===== src/rtl/ram_read_scheduler_pkg.sv =====
// rtl/ram_read_scheduler_pkg.sv - shared constants and types for the capture-RAM read scheduler
package ram_read_scheduler_pkg;
  localparam int ADDR_W = 7;
  localparam int DATA_W = 25;
  localparam int DEPTH  = 128;

  typedef enum logic [1:0] {
    IDLE  = 2'd0,
    DRAIN = 2'd1,
    FLUSH = 2'd2
  } state_e;

  typedef enum logic {
    TAG_HOST  = 1'b0,
    TAG_DRAIN = 1'b1
  } rd_tag_e;
endpackage


===== src/rtl/stream_skid_fifo.sv =====
// rtl/stream_skid_fifo.sv - 2-entry valid/ready buffer with occupancy count
module stream_skid_fifo
  import ram_read_scheduler_pkg::*;
#(
  parameter int W = DATA_W
) (
  input  logic         clk,
  input  logic         rst_n,
  input  logic         s_valid_i,
  input  logic [W-1:0] s_data_i,
  output logic         m_valid_o,
  input  logic         m_ready_i,
  output logic [W-1:0] m_data_o,
  output logic [1:0]   count_o
);
  logic [W-1:0] mem_q [2];
  logic         rd_q;
  logic         wr_q;
  logic [1:0]   count_q;
  logic         push;
  logic         pop;

  assign pop       = m_valid_o && m_ready_i;
  assign push      = s_valid_i && ((count_q != 2'd2) || pop);
  assign m_valid_o = (count_q != 2'd0);
  assign m_data_o  = mem_q[rd_q];
  assign count_o   = count_q;

  always_ff @(posedge clk or negedge rst_n) begin
    if (!rst_n) begin
      mem_q[0] <= '0;
      mem_q[1] <= '0;
      rd_q     <= 1'b0;
      wr_q     <= 1'b0;
      count_q  <= 2'd0;
    end else begin
      if (push) begin
        mem_q[wr_q] <= s_data_i;
        wr_q        <= ~wr_q;
      end
      if (pop) begin
        rd_q <= ~rd_q;
      end
      count_q <= count_q + {1'b0, push} - {1'b0, pop};
    end
  end
endmodule


===== src/rtl/ram_read_scheduler.sv =====
// rtl/ram_read_scheduler.sv - shares the capture-RAM read port between host reads and a frame drain stream
module ram_read_scheduler
  import ram_read_scheduler_pkg::*;
#(
  parameter int ADDR_W = ram_read_scheduler_pkg::ADDR_W,
  parameter int DATA_W = ram_read_scheduler_pkg::DATA_W,
  parameter int DEPTH  = ram_read_scheduler_pkg::DEPTH
) (
  input  logic              clk,
  input  logic              rst_n,
  input  logic              wr_active,
  input  logic              frame_done,
  input  logic [ADDR_W:0]   frame_len,
  input  logic              host_req,
  input  logic [ADDR_W-1:0] host_add,
  output logic              host_ack,
  output logic [DATA_W-1:0] host_data,
  output logic              m_valid,
  input  logic              m_ready,
  output logic [DATA_W-1:0] m_data,
  output logic              m_last,
  output logic              ram_rd_en,
  output logic [ADDR_W-1:0] ram_read_add,
  input  logic [DATA_W-1:0] ram_read_data,
  output logic              busy,
  output logic              overrun_err
);
  localparam logic [ADDR_W:0] LEN_MAX = (ADDR_W+1)'(DEPTH);
  localparam logic [ADDR_W:0] ONE     = (ADDR_W+1)'(1);

  state_e            state_q, state_d;
  logic              pending_q;
  logic [ADDR_W:0]   len_q;
  logic [ADDR_W:0]   issued_q;  // doubles as the drain read pointer
  logic [ADDR_W:0]   sent_q, sent_d;
  rd_tag_e           rr_q;
  logic              rd_vld_q;
  rd_tag_e           rd_tag_q;
  logic              host_ack_q;
  logic [DATA_W-1:0] host_data_q;
  logic              overrun_q;

  logic [1:0] buf_count;
  logic [2:0] occupancy;
  logic       drain_inflight, host_inflight, pop;
  logic       drain_elig, host_elig, grant_host, grant_drain;
  logic       fd_accept, start_drain;

  assign drain_inflight = rd_vld_q && (rd_tag_q == TAG_DRAIN);
  assign host_inflight  = rd_vld_q && (rd_tag_q == TAG_HOST);
  assign pop            = m_valid && m_ready;
  assign sent_d         = sent_q + (ADDR_W+1)'(pop);
  // A word leaving the buffer this cycle frees its slot, keeping 1 word/cycle at full rate
  assign occupancy      = 3'(buf_count) + 3'(drain_inflight) - 3'(pop);
  assign fd_accept      = frame_done && (state_q == IDLE) && !pending_q &&
                          (frame_len != '0) && (frame_len <= LEN_MAX);
  assign start_drain    = (state_q == IDLE) && (state_d == DRAIN);

  always_ff @(posedge clk or negedge rst_n) begin
    if (!rst_n) state_q <= IDLE;
    else        state_q <= state_d;
  end

  always_comb begin
    state_d = state_q;
    case (state_q)
      IDLE:    if (pending_q && !wr_active) state_d = DRAIN;
      DRAIN:   if (issued_q == len_q)       state_d = FLUSH;
      FLUSH:   if (sent_d == len_q)         state_d = IDLE;
      default: state_d = IDLE;
    endcase
  end

  always_comb begin
    drain_elig  = (state_q == DRAIN) && (issued_q < len_q) && (occupancy < 3'd2);
    host_elig   = rst_n && host_req && !host_inflight && !host_ack_q;
    grant_host  = 1'b0;
    grant_drain = 1'b0;
    if (host_elig && drain_elig) begin
      if (rr_q == TAG_DRAIN) grant_host  = 1'b1;
      else                   grant_drain = 1'b1;
    end else begin
      grant_host  = host_elig;
      grant_drain = drain_elig;
    end
    ram_rd_en    = grant_host || grant_drain;
    ram_read_add = grant_host  ? host_add :
                   grant_drain ? issued_q[ADDR_W-1:0] : '0;
    busy         = pending_q || (state_q != IDLE);
    m_last       = m_valid && (sent_q == len_q - ONE);
  end

  always_ff @(posedge clk or negedge rst_n) begin
    if (!rst_n) begin
      pending_q   <= 1'b0;
      len_q       <= '0;
      issued_q    <= '0;
      sent_q      <= '0;
      rr_q        <= TAG_HOST;
      rd_vld_q    <= 1'b0;
      rd_tag_q    <= TAG_HOST;
      host_ack_q  <= 1'b0;
      host_data_q <= '0;
      overrun_q   <= 1'b0;
    end else begin
      if (start_drain)    pending_q <= 1'b0;
      else if (fd_accept) pending_q <= 1'b1;
      if (fd_accept)                len_q     <= frame_len;
      if (frame_done && !fd_accept) overrun_q <= 1'b1;
      if (start_drain) begin
        issued_q <= '0;
        sent_q   <= '0;
      end else begin
        if (grant_drain) issued_q <= issued_q + ONE;
        sent_q <= sent_d;
      end
      if (host_elig && drain_elig) rr_q <= grant_host ? TAG_HOST : TAG_DRAIN;
      rd_vld_q   <= ram_rd_en;
      rd_tag_q   <= grant_drain ? TAG_DRAIN : TAG_HOST;
      host_ack_q <= host_inflight;
      if (host_inflight) host_data_q <= ram_read_data;
    end
  end

  assign host_ack    = host_ack_q;
  assign host_data   = host_data_q;
  assign overrun_err = overrun_q;

  stream_skid_fifo #(.W(DATA_W)) u_out_buf (
    .clk       (clk),
    .rst_n     (rst_n),
    .s_valid_i (drain_inflight),
    .s_data_i  (ram_read_data),
    .m_valid_o (m_valid),
    .m_ready_i (m_ready),
    .m_data_o  (m_data),
    .count_o   (buf_count)
  );
endmodule

===== config.mk =====
export PLATFORM = asap7
export DESIGN_NAME = ram_read_scheduler
export DESIGN_NICKNAME = d
export VERILOG_FILES = /design/src/rtl/ram_read_scheduler_pkg.sv /design/src/rtl/stream_skid_fifo.sv /design/src/rtl/ram_read_scheduler.sv
export SDC_FILE = /design/constraint.sdc
export NUM_CORES = 1
export LEC_CHECK = 0
export BUFFER_PORTS_ARGS = -buffer_cell BUFx2_ASAP7_75t_R
export CORE_ASPECT_RATIO = 0.9
export CORE_UTILIZATION = 35
export CORNER = BC
export CTS_CLUSTER_SIZE = 24
export DETAILED_ROUTE_END_ITERATION = 8
export PLACE_DENSITY_LB_ADDON = 0.15
export REMOVE_ABC_BUFFERS = 1
export SLEW_MARGIN = 20
export SYNTH_ARGS = -nofsm -noshare
export SYNTH_HDL_FRONTEND = slang
export SYNTH_SLANG_ARGS = --single-unit

===== constraint.sdc =====
# times in ps, capacitances in fF
create_clock -name clk -period 210 [get_ports clk]
set_input_delay 21 -clock clk [delete_from_list [all_inputs] [get_ports clk]]
set_output_delay 21 -clock clk [all_outputs]
set_load 5 [all_outputs]

==> results.md, run 1 <==
- Status: finished, violations left
- Violated checks: setup timing
- Fin nets: 1,024
- Total track usage: 7.97%
- Vias in the first global route: 6,474
- Worst reg2reg path depth: 7
- Worst-Margin Slew: 185 ps
- Crit path launch: len_q[2]
- Leakage power: 66.4 nW
- Slowest cell on crit path: DFFASRHQNx1
- # IOs: 109
- Fillers: 1,278
- Overall die width: 18.6 um
- Tmin final: 287 ps
- Via density: 6.38
- Avg WL per Cell: 1.94 um
- Initial Utilization: 35.9%
- CP max stage delay: 56 ps
- Count of different cell masters after synthesis: 31
- Post-synth top area cell: DFFASRHQNx1
- Largest net degree at the start of global routing: 91
- Gate Count Post-Synth: 618
- Global route total overflow: 0
- CTS H-tree depth: 3
- Fmax: 3490 MHz
- Worst hold path type: input pin to register
- Detailed Route WL: 2120 um
- # clock sinks: 111
- CP Buf/Inv Count: 1
- Final setup viols: 30
- Final Core Density: 49.6%
- Syn_area_per_cell: 0.140 um2
- Chip height: 16.9 um
- Core area: 241 um2
- DR iter-0 viols: 125
- Number of port buffers: 108
- Share of cells above drive strength 1: 41.1%
- Max-slew violation count: 0
- #FFs+latches synth: 111
- TritonCTS buffer count: 9
- Fin crit share: 137%
- CTS Buffer Depth: 2
- Post-Place Worst Slack: -25.2 ps
- Final hold vios: 0
- Crit start category: register
- Row count: 54
- Syn. warnings: 1
- ANT nets after route: 0
- Area Growth Syn to Fin: 38.2%
- Share of the synthesized area in the top cell type: 48.7%
- First-pass GRT wire length: 3230 um
- Drc violations: 0
- Clock latency on the worst-skew pair: 52 ps
- Max_cap viols: 0
- Crit path to: m_last
- Clk pin slew, worst setup/hold paths: 25 ps
- Max-slew headroom: 42.2%
- Critical path endpoint category: output port
- Cell Pwr Density: 42,200 nW/um2
- Clk_skew: 4.88 ps
- DR pass1 iterations: 3
- Routability cong.: 0.528
- VDD IR max: 18,400 uV
- Worst reg2reg setup slack: -13 ps
- DR vias: 6,964
- Die area: 314 um2
- RR Endpoint: state_q[1]
- Top cell family by delay on the critical path: compound AO/OA/AOI/OAI gates
- Post-DP HPWL: 1420 um
- Critical path arrival: 266 ps
- CTS tree: done
- Worst reg2reg path startpoint: u_out_buf.count_o[0]
- Synthesized area: 86.4 um2
- Unrepaired setup endpoints after global routing: yes
- Required @ worst endpoint: 189 ps
- PnR worst setup slack: -76.9 ps
- Antenna Cells: 0
- Root Driver: BUFx4
- Crit-path cells: AND4x2 -> XNOR2x2 -> AND3x1 -> AO21x1 -> OA211x2 -> OA211x2 -> BUFx6f
- Critical-path maximum fanout: 4
- Top post-synthesis cells by area: DFFASRHQNx1 (49%), AO21x1 (9.5%), AND3x1 (7.8%)
- Kind of critical path: register to output port
- Most numerous cell on the critical path: OA211x2
- Post-synthesis sequential area ratio: 48.7%
- Number of cells on the critical path: 7
-- routing by layer --
layer  wire length, um  part of all wire, %  vias up  track usage [%]
M3                1040                   49      374             16.1
M7                   0                    0        -                0
M6                   0                    0        0                0
M4                 179                  8.5       64             2.70
M5                  56                  2.6        0             1.61
M2                 842                   40     3896             18.5
M1                   -                    -     2630                -
-- worst min path at each step --
stage / slack, ps / endpoint / cells past startpoint / start
2_1_floorplan: 4 / host_ack / 0 / rst_n
4_1_cts: 0.06 / len_q[3] / 4 / frame_len[3]
3_3_place_gp: 37 / overrun_err / 2 / frame_done
5_1_grt: -0.2 / host_data[20] / 4 / ram_read_data[20]
3_5_place_dp: 37 / overrun_err / 2 / frame_done
6_report: 1 / host_data[4] / 4 / ram_read_data[4]
-- worst reg2reg max path: stages (launching register included) --
cell and delay, ps:
DFFASRHQNx1 55, AND2x2 25, OR3x2 30, OR3x1 26
XOR2x2 28, XNOR2x2 25, AND4x1 13, NOR2x1 8
-- power breakdown --
group,internal [mW],switching (mW),total (mW)
Clock,0.179,0.295,0.474
Sequential,1.26,0.220,1.48
Combinational,1.59,1.50,3.09
Total,3.03,2.01,5.04
-- flip-flops by register name, indices dropped and copies added (netlist names) --
name,flops
rd_tag_q,1
sent_q,8
rr_q,1
pending_q,1
u_out_buf.mem_q,50
len_q,8
state_q,2
host_ack,1
u_out_buf.rd_q,1
rd_vld_q,1
u_out_buf.wr_q,1
host_data,25
u_out_buf.count_o,2
overrun_err,1
issued_q,8
-- layout make-up --
type / instances / area [um2] / area share [%]
multi-input cells: 388 / 38.8 / 32.5
flip-flops and latches: 111 / 42.1 / 35.2
inverters: 86 / 3.79 / 3.17
repair buffers: 271 / 24.7 / 20.7
well taps: 108 / 3.15 / 2.64
clock buffers: 11 / 1.33 / 1.11
tie cells: 111 / 4.86 / 4.07
clock inverters: 5 / 0.714 / 0.598
-- cell families after synthesis --
group	synth area share [%]
other	0.0506
adder cells (fa/ha/maj)	0.152
buffers and inverters	7.42
XOR/XNOR	5.45
AND/OR/NAND/NOR	20.1
AO/OA/AOI/OAI	18.1
flip-flops	48.7
-- synth_stat cells (all sizes together) --
master	number
AND2	15
AND3	78
XOR2	10
NAND3	1
OR4	6
NOR3	2
OR3	9
OAI21	7
MAJ	1
DFFASRHQN	111
AOI22	1
OA211	10
NOR2	34
AO21	98
TIEHI	1
NAND2	41
AND4	4
AO22	1
XNOR2	19
INV	86
OR2	4
AOI21	5
BUF	33
OA21	41
-- metrics by stage --
step	instance area [um2]	power (mW)	std cells	TNS, ps	hold slack (ps)
after floorplan	88.6	3.39	695	-3979	4.10
after global placement	105	4.05	972	-213	37.1
after detailed placement	105	4.07	972	-254	37.4
after CTS	114	4.60	1064	-689	0.0573
after global routing	119	5.21	1091	-980	-0.178
final	119	5.04	1091	-698	1.48
-- cell usage in the layout, fill, tap and decap left out, types with 2 or more instances in the layout --
cell	netlist	routed
BUFx2	29	160
DFFASRHQNx1	111	111
TIEHIx1	1	111
AO21x1	94	94
INVx1	85	85
AND3x1	77	76
BUFx3	1	60
BUFx6f	3	46
OA21x2	41	41
NAND2x1	41	34
NOR2x1	34	31
XNOR2x2	15	15
AND2x2	15	14
XOR2x2	10	10
OA211x2	10	10
BUFx4	0	9
OAI21x1	7	7
OR3x1	8	7
NAND2x2	0	7
OR4x1	6	6
AOI21x1	5	5
OR2x2	4	4
XNOR2x1	4	4
AO21x2	4	4
NOR2x2	0	3
OR3x2	1	3
AND4x1	4	3
INVx5	0	3
BUFx12f	0	3
NOR3x1	2	2
-- timing repair --
item / CTS / global route
hold buffers: 74 / 12
setup buffers: 2 / 9
gates resized for setup: 31 / 115
cloned: 1 / 6
pin swaps: 20 / 14
endpoints found under the hold margin: 107 / 14
endpoints found under the setup margin: 32 / 48
(Power assumes the default switching activity.)
==> run 2, diff against run 1 <==
CORE_ASPECT_RATIO = not set   (was 0.9)
SKIP_CTS_REPAIR_TIMING = 1   (was not set)
==> results.md, run 2 (synthesis gave the netlist of run 1 again) <==
- Status: finished, violations left
- Violated checks: setup timing
- M2 WL: 807 um
- Total track usage: 7.58%
- VDD IR max: 12,800 uV
- Max_cap viols: 0
- Detailed Route WL: 2100 um
- Chip height: 17.7 um
- Hold_sp: ram_read_data[24]
- Row count: 57
- Post-DP HPWL: 1400 um
- Commonest non-fill, non-tap cells in the layout: BUFx2 (161), DFFASRHQNx1 (111), TIEHIx1 (111)
- Clk pin slew, worst setup/hold paths: 25 ps
- Vias in the first global route: 6,272
- Max-slew violation count: 0
- Most numerous cell on the critical path: OA211x2
- Die area: 314 um2
- DR iter-0 viols: 131
- Worst-Margin Slew: 123 ps
- Largest register by flop count: u_out_buf.mem_q
- Hold EP: host_data[24]
- Routability cong.: 0.547
- TritonCTS buffer count: 9
- CTS H-tree depth: 3
- Core area: 241 um2
- First-pass GRT wire length: 3140 um
- Leakage power: 64.7 nW
- Fin crit share: 138%
- Avg WL per Cell: 1.92 um
- Non-filler cells, final: 1,093
- Final hold vios: 0
- Clock latency on the worst-skew pair: 52 ps
- Cell Pwr Density: 41,000 nW/um2
- ANT nets after route: 0
- Max-slew headroom: 61.6%
- Initial Utilization: 35.8%
- Largest net degree at the start of global routing: 72
- Post-Place Worst Slack: -32.3 ps
- Tmin final: 289 ps
- Slowest cell on crit path: DFFASRHQNx1
- Worst reg2reg path depth: 9
- Required @ worst endpoint: 189 ps
- Final setup viols: 28
- DR vias: 6,851
- Via density: 6.27
- Fin nets: 1,020
- RR Endpoint: state_q[1]
- CTS tree: done
- Critical path endpoint category: output port
- Max reg flops: 50
- Number of port buffers: 108
- Crit-path cells: AND4x2 -> XNOR2x2 -> AND3x1 -> AO21x1 -> OA211x2 -> OA211x2 -> BUFx6f
- Kind of critical path: register to output port
- Area Growth Syn to Fin: 36.4%
- Root Driver: BUFx4
- Routed wl M3: 1080 um
- Hold path depth: 4
- CP Buf/Inv Count: 1
- Global route total overflow: 0
- PnR worst setup slack: -79.2 ps
- CTS Buffer Depth: 2
- Worst hold path type: input pin to register
- Crit path launch: len_q[2]
- Unrepaired setup endpoints after global routing: yes
- Share of cells above drive strength 1: 40.1%
- Crit start category: register
- Setup TNS Final: -739 ps
- Critical path arrival: 268 ps
- Fmax: 3460 MHz
- M4 WL: 161 um
- Antenna Cells: 0
- Pwr Total: 4.83 mW
- Worst reg2reg setup slack: -30 ps
- # clock sinks: 111
- Critical-path maximum fanout: 4
- Commonest non-fill, non-tap cell in the layout: BUFx2
- DR pass1 iterations: 4
- Placed Instances: 983
- # IOs: 109
- Top cell family by delay on the critical path: compound AO/OA/AOI/OAI gates
- Final Core Density: 48.9%
- Drc violations: 0
- Clk_skew: 4.44 ps
- Worst reg2reg path startpoint: u_out_buf.count_o[0]
- CP max stage delay: 55 ps
- Overall die width: 17.7 um
==> run 2: metrics by stage <==
stage / hold WS, ps / instance area [um2]
floorplan: 4.10 / 88.6
global placement: 37.3 / 106
detailed placement: 37.7 / 106
CTS: -21.7 / 108
global route: -0.0695 / 118
finish: 1.52 / 118
==> run 2: layout make-up <==
cell class              count  area (um2)
flip-flops and latches    111        42.1
inverters                  86        3.81
clock inverters             6        1.08
fillers                  1255         123
multi-input cells         388        38.5
clock buffers              10       0.991
well taps                 114        3.32
tie cells                 111        4.86
repair inverters            1      0.0583
repair buffers            266        23.2
==> run 2: worst max path at each step <==
| stage | end | cells after the start | slack, ps |
|---|---|---|---|
| finish | m_last | 7 | -79 |
| floorplan | u_out_buf.mem_q[38] | 5 | -76 |
| CTS | ram_read_add[3] | 8 | -92 |
| global route | m_last | 7 | -86 |
| detailed placement | ram_read_add[3] | 8 | -32 |
| global placement | ram_read_add[3] | 8 | -29 |
==> run 2: worst reg2reg max path: stages (launching register included) <==
cell and delay, ps:
DFFASRHQNx1 52, BUFx3 19, BUFx3 13, AND2x4 14, OR3x2 31, OR3x1 27
XOR2x2 27, XNOR2x2 25, AND4x1 13, NOR2x1 8
==> run 2: routing by layer <==
metal  track usage, %  up-vias  share of wire [%]
M7                  0        -                  0
M6                  0        0                  0
M5               1.74        0                2.5
M4               2.13       62                7.7
M3               15.8      369                 51
M2               17.3     3800                 39
M1                  -     2620                  -
==> run 2: power breakdown <==
| part | internal [mW] | leakage, nW | switching [mW] | total, mW |
|---|---|---|---|---|
| sequential | 1.26 | 12.7 | 0.213 | 1.47 |
| combinational | 1.47 | 50.7 | 1.45 | 2.92 |
| clock | 0.139 | 1.31 | 0.306 | 0.445 |
==> run 3, diff against run 2 <==
CORE_UTILIZATION = 41   (was 35)
CTS_BUF_LIST = BUFx8_ASAP7_75t_R   (was not set)
TNS_END_PERCENT = 20   (was not set)
==> results.md, run 3 (synthesis gave the netlist of run 1 again) <==
- CTS tree: done
- Core area: 207 um2
- Chip height: 16.5 um
- CTS Buffer Depth: 2
- Clock latency on the worst-skew pair: 43 ps
- DR vias: 6,549
- Critical-path maximum fanout: 4
- Initial Utilization: 41.7%
- Critical path endpoint category: output port
- First-pass GRT wire length: 2950 um
- Max-slew headroom: 31.7%
- Max_cap viols: 0
- Final setup viols: 14
- Worst-Margin Slew: 219 ps
- Commonest non-fill, non-tap cell in the layout: BUFx2
- Area Growth Syn to Fin: 28.7%
- Fin crit share: 132%
- Internal power: 2.72 mW
- ANT nets after route: 0
- Global route total overflow: 0
- TritonCTS buffer count: 9
- Post-DP HPWL: 1320 um
- Unrepaired setup endpoints after global routing: yes
- Tmin final: 277 ps
- Fmax: 3610 MHz
- Final Core Density: 53.7%
- Largest register by flop count: u_out_buf.mem_q
- Commonest non-fill, non-tap cells in the layout: BUFx2 (135), DFFASRHQNx1 (111), TIEHIx1 (111)
- WHS: 2.14 ps
- DR iter-0 viols: 162
- Non-filler cells, final: 1,022
- Overall die width: 16.5 um
- Fin nets: 957
- Status: finished, violations left
- Crit start category: register
- Worst reg2reg path depth: 7
- Total track usage: 8.39%
- Max-slew violation count: 0
- Critical path arrival: 256 ps
- # IOs: 109
- Max reg flops: 50
- CTS H-tree depth: 3
- Required @ worst endpoint: 189 ps
- Comb pwr share: 56.7%
- Root Driver: BUFx8
- Final hold vios: 0
- Number of port buffers: 108
- Routability cong.: 0.563
- Switch share: 41.0%
- DR pass1 iterations: 4
- Via density: 6.41
- Pwr Total: 4.61 mW
- Vias in the first global route: 6,127
- Violated checks: setup timing
- PnR worst setup slack: -67.3 ps
- Die area: 273 um2
- Placed Instances: 969
- Antenna Cells: 0
- Flop pwr share: 32.0%
- Row count: 53
- Placed cell area: 105 um2
- Cell area after layout: 111 um2
- # clock sinks: 111
- Clk_skew: 2.79 ps
- Drc violations: 0
- Avg WL per Cell: 1.85 um
- Clk pin slew, worst setup/hold paths: 16 ps
- Detailed Route WL: 1890 um
- NetSw: 1.89 mW
- Cell Pwr Density: 41,400 nW/um2
- Share of cells above drive strength 1: 35.6%
- Kind of critical path: register to output port
- Clock network power share: 11.3%
- Leakage power: 58.7 nW
- VDD IR max: 12,100 uV
- Worst hold path type: input pin to asynchronous set/reset pin
- Largest net degree at the start of global routing: 112
run 3: critical path, cell delays in order, from the launching register on:
cell         delay (ps)
DFFASRHQNx1          53
AND4x2               36
XNOR2x2              27
AND3x1               12
AO21x1               15
OA211x2              25
OA211x2              29
BUFx6f               15
run 3: final timing paths:
check                                     startpoint             endpoint  slack [ps]
min in group clk                          frame_done          overrun_err           2
worst min-delay path                           rst_n  u_out_buf.mem_q[32]           2
max in group asynchronous                      rst_n  u_out_buf.mem_q[19]         135
worst max register to register  u_out_buf.count_o[0]           state_q[1]         -11
worst max-delay path                        len_q[2]               m_last         -67
worst min register to register             pending_q            pending_q          46
run 3: cell type report:
class,instances,area [um2]
Fill cell,1131,95.9
Sequential cell,111,42.1
Multi-Input combinational cell,388,38.1
Timing Repair Buffer,204,16.6
Tie cell,111,4.86
Inverter,86,3.79
Tap cell,106,3.09
Clock buffer,9,1.57
Clock inverter,7,1.08
run 3: layer usage:
metal / global-route usage [%] / wire [um] / vias up
M2: 18.6 / 709 / 3655
M7: 0 / 0 / -
M6: 0 / 0 / 0
M5: 2.28 / 51 / 0
M1: - / - / 2496
M4: 2.43 / 179 / 55
M3: 17.6 / 952 / 343
run 3: stage by stage:
step / setup TNS [ps] / worst slack (ps)
after detailed placement: -282 / -27.9
after CTS: -741 / -77.3
after floorplan: -3979 / -76.0
final: -587 / -67.3
after global placement: -229 / -23.4
after global routing: -684 / -74.4
run 3: power by group through the flow:
stage          Clock [mW]  Sequential, mW  Combinational (mW)
2_1_floorplan           0            1.58                1.81
3_3_place_gp            0            1.49                2.56
3_5_place_dp            0            1.50                2.58
4_1_cts             0.527            1.48                2.59
5_1_grt             0.547            1.49                2.72
6_report            0.520            1.47                2.61
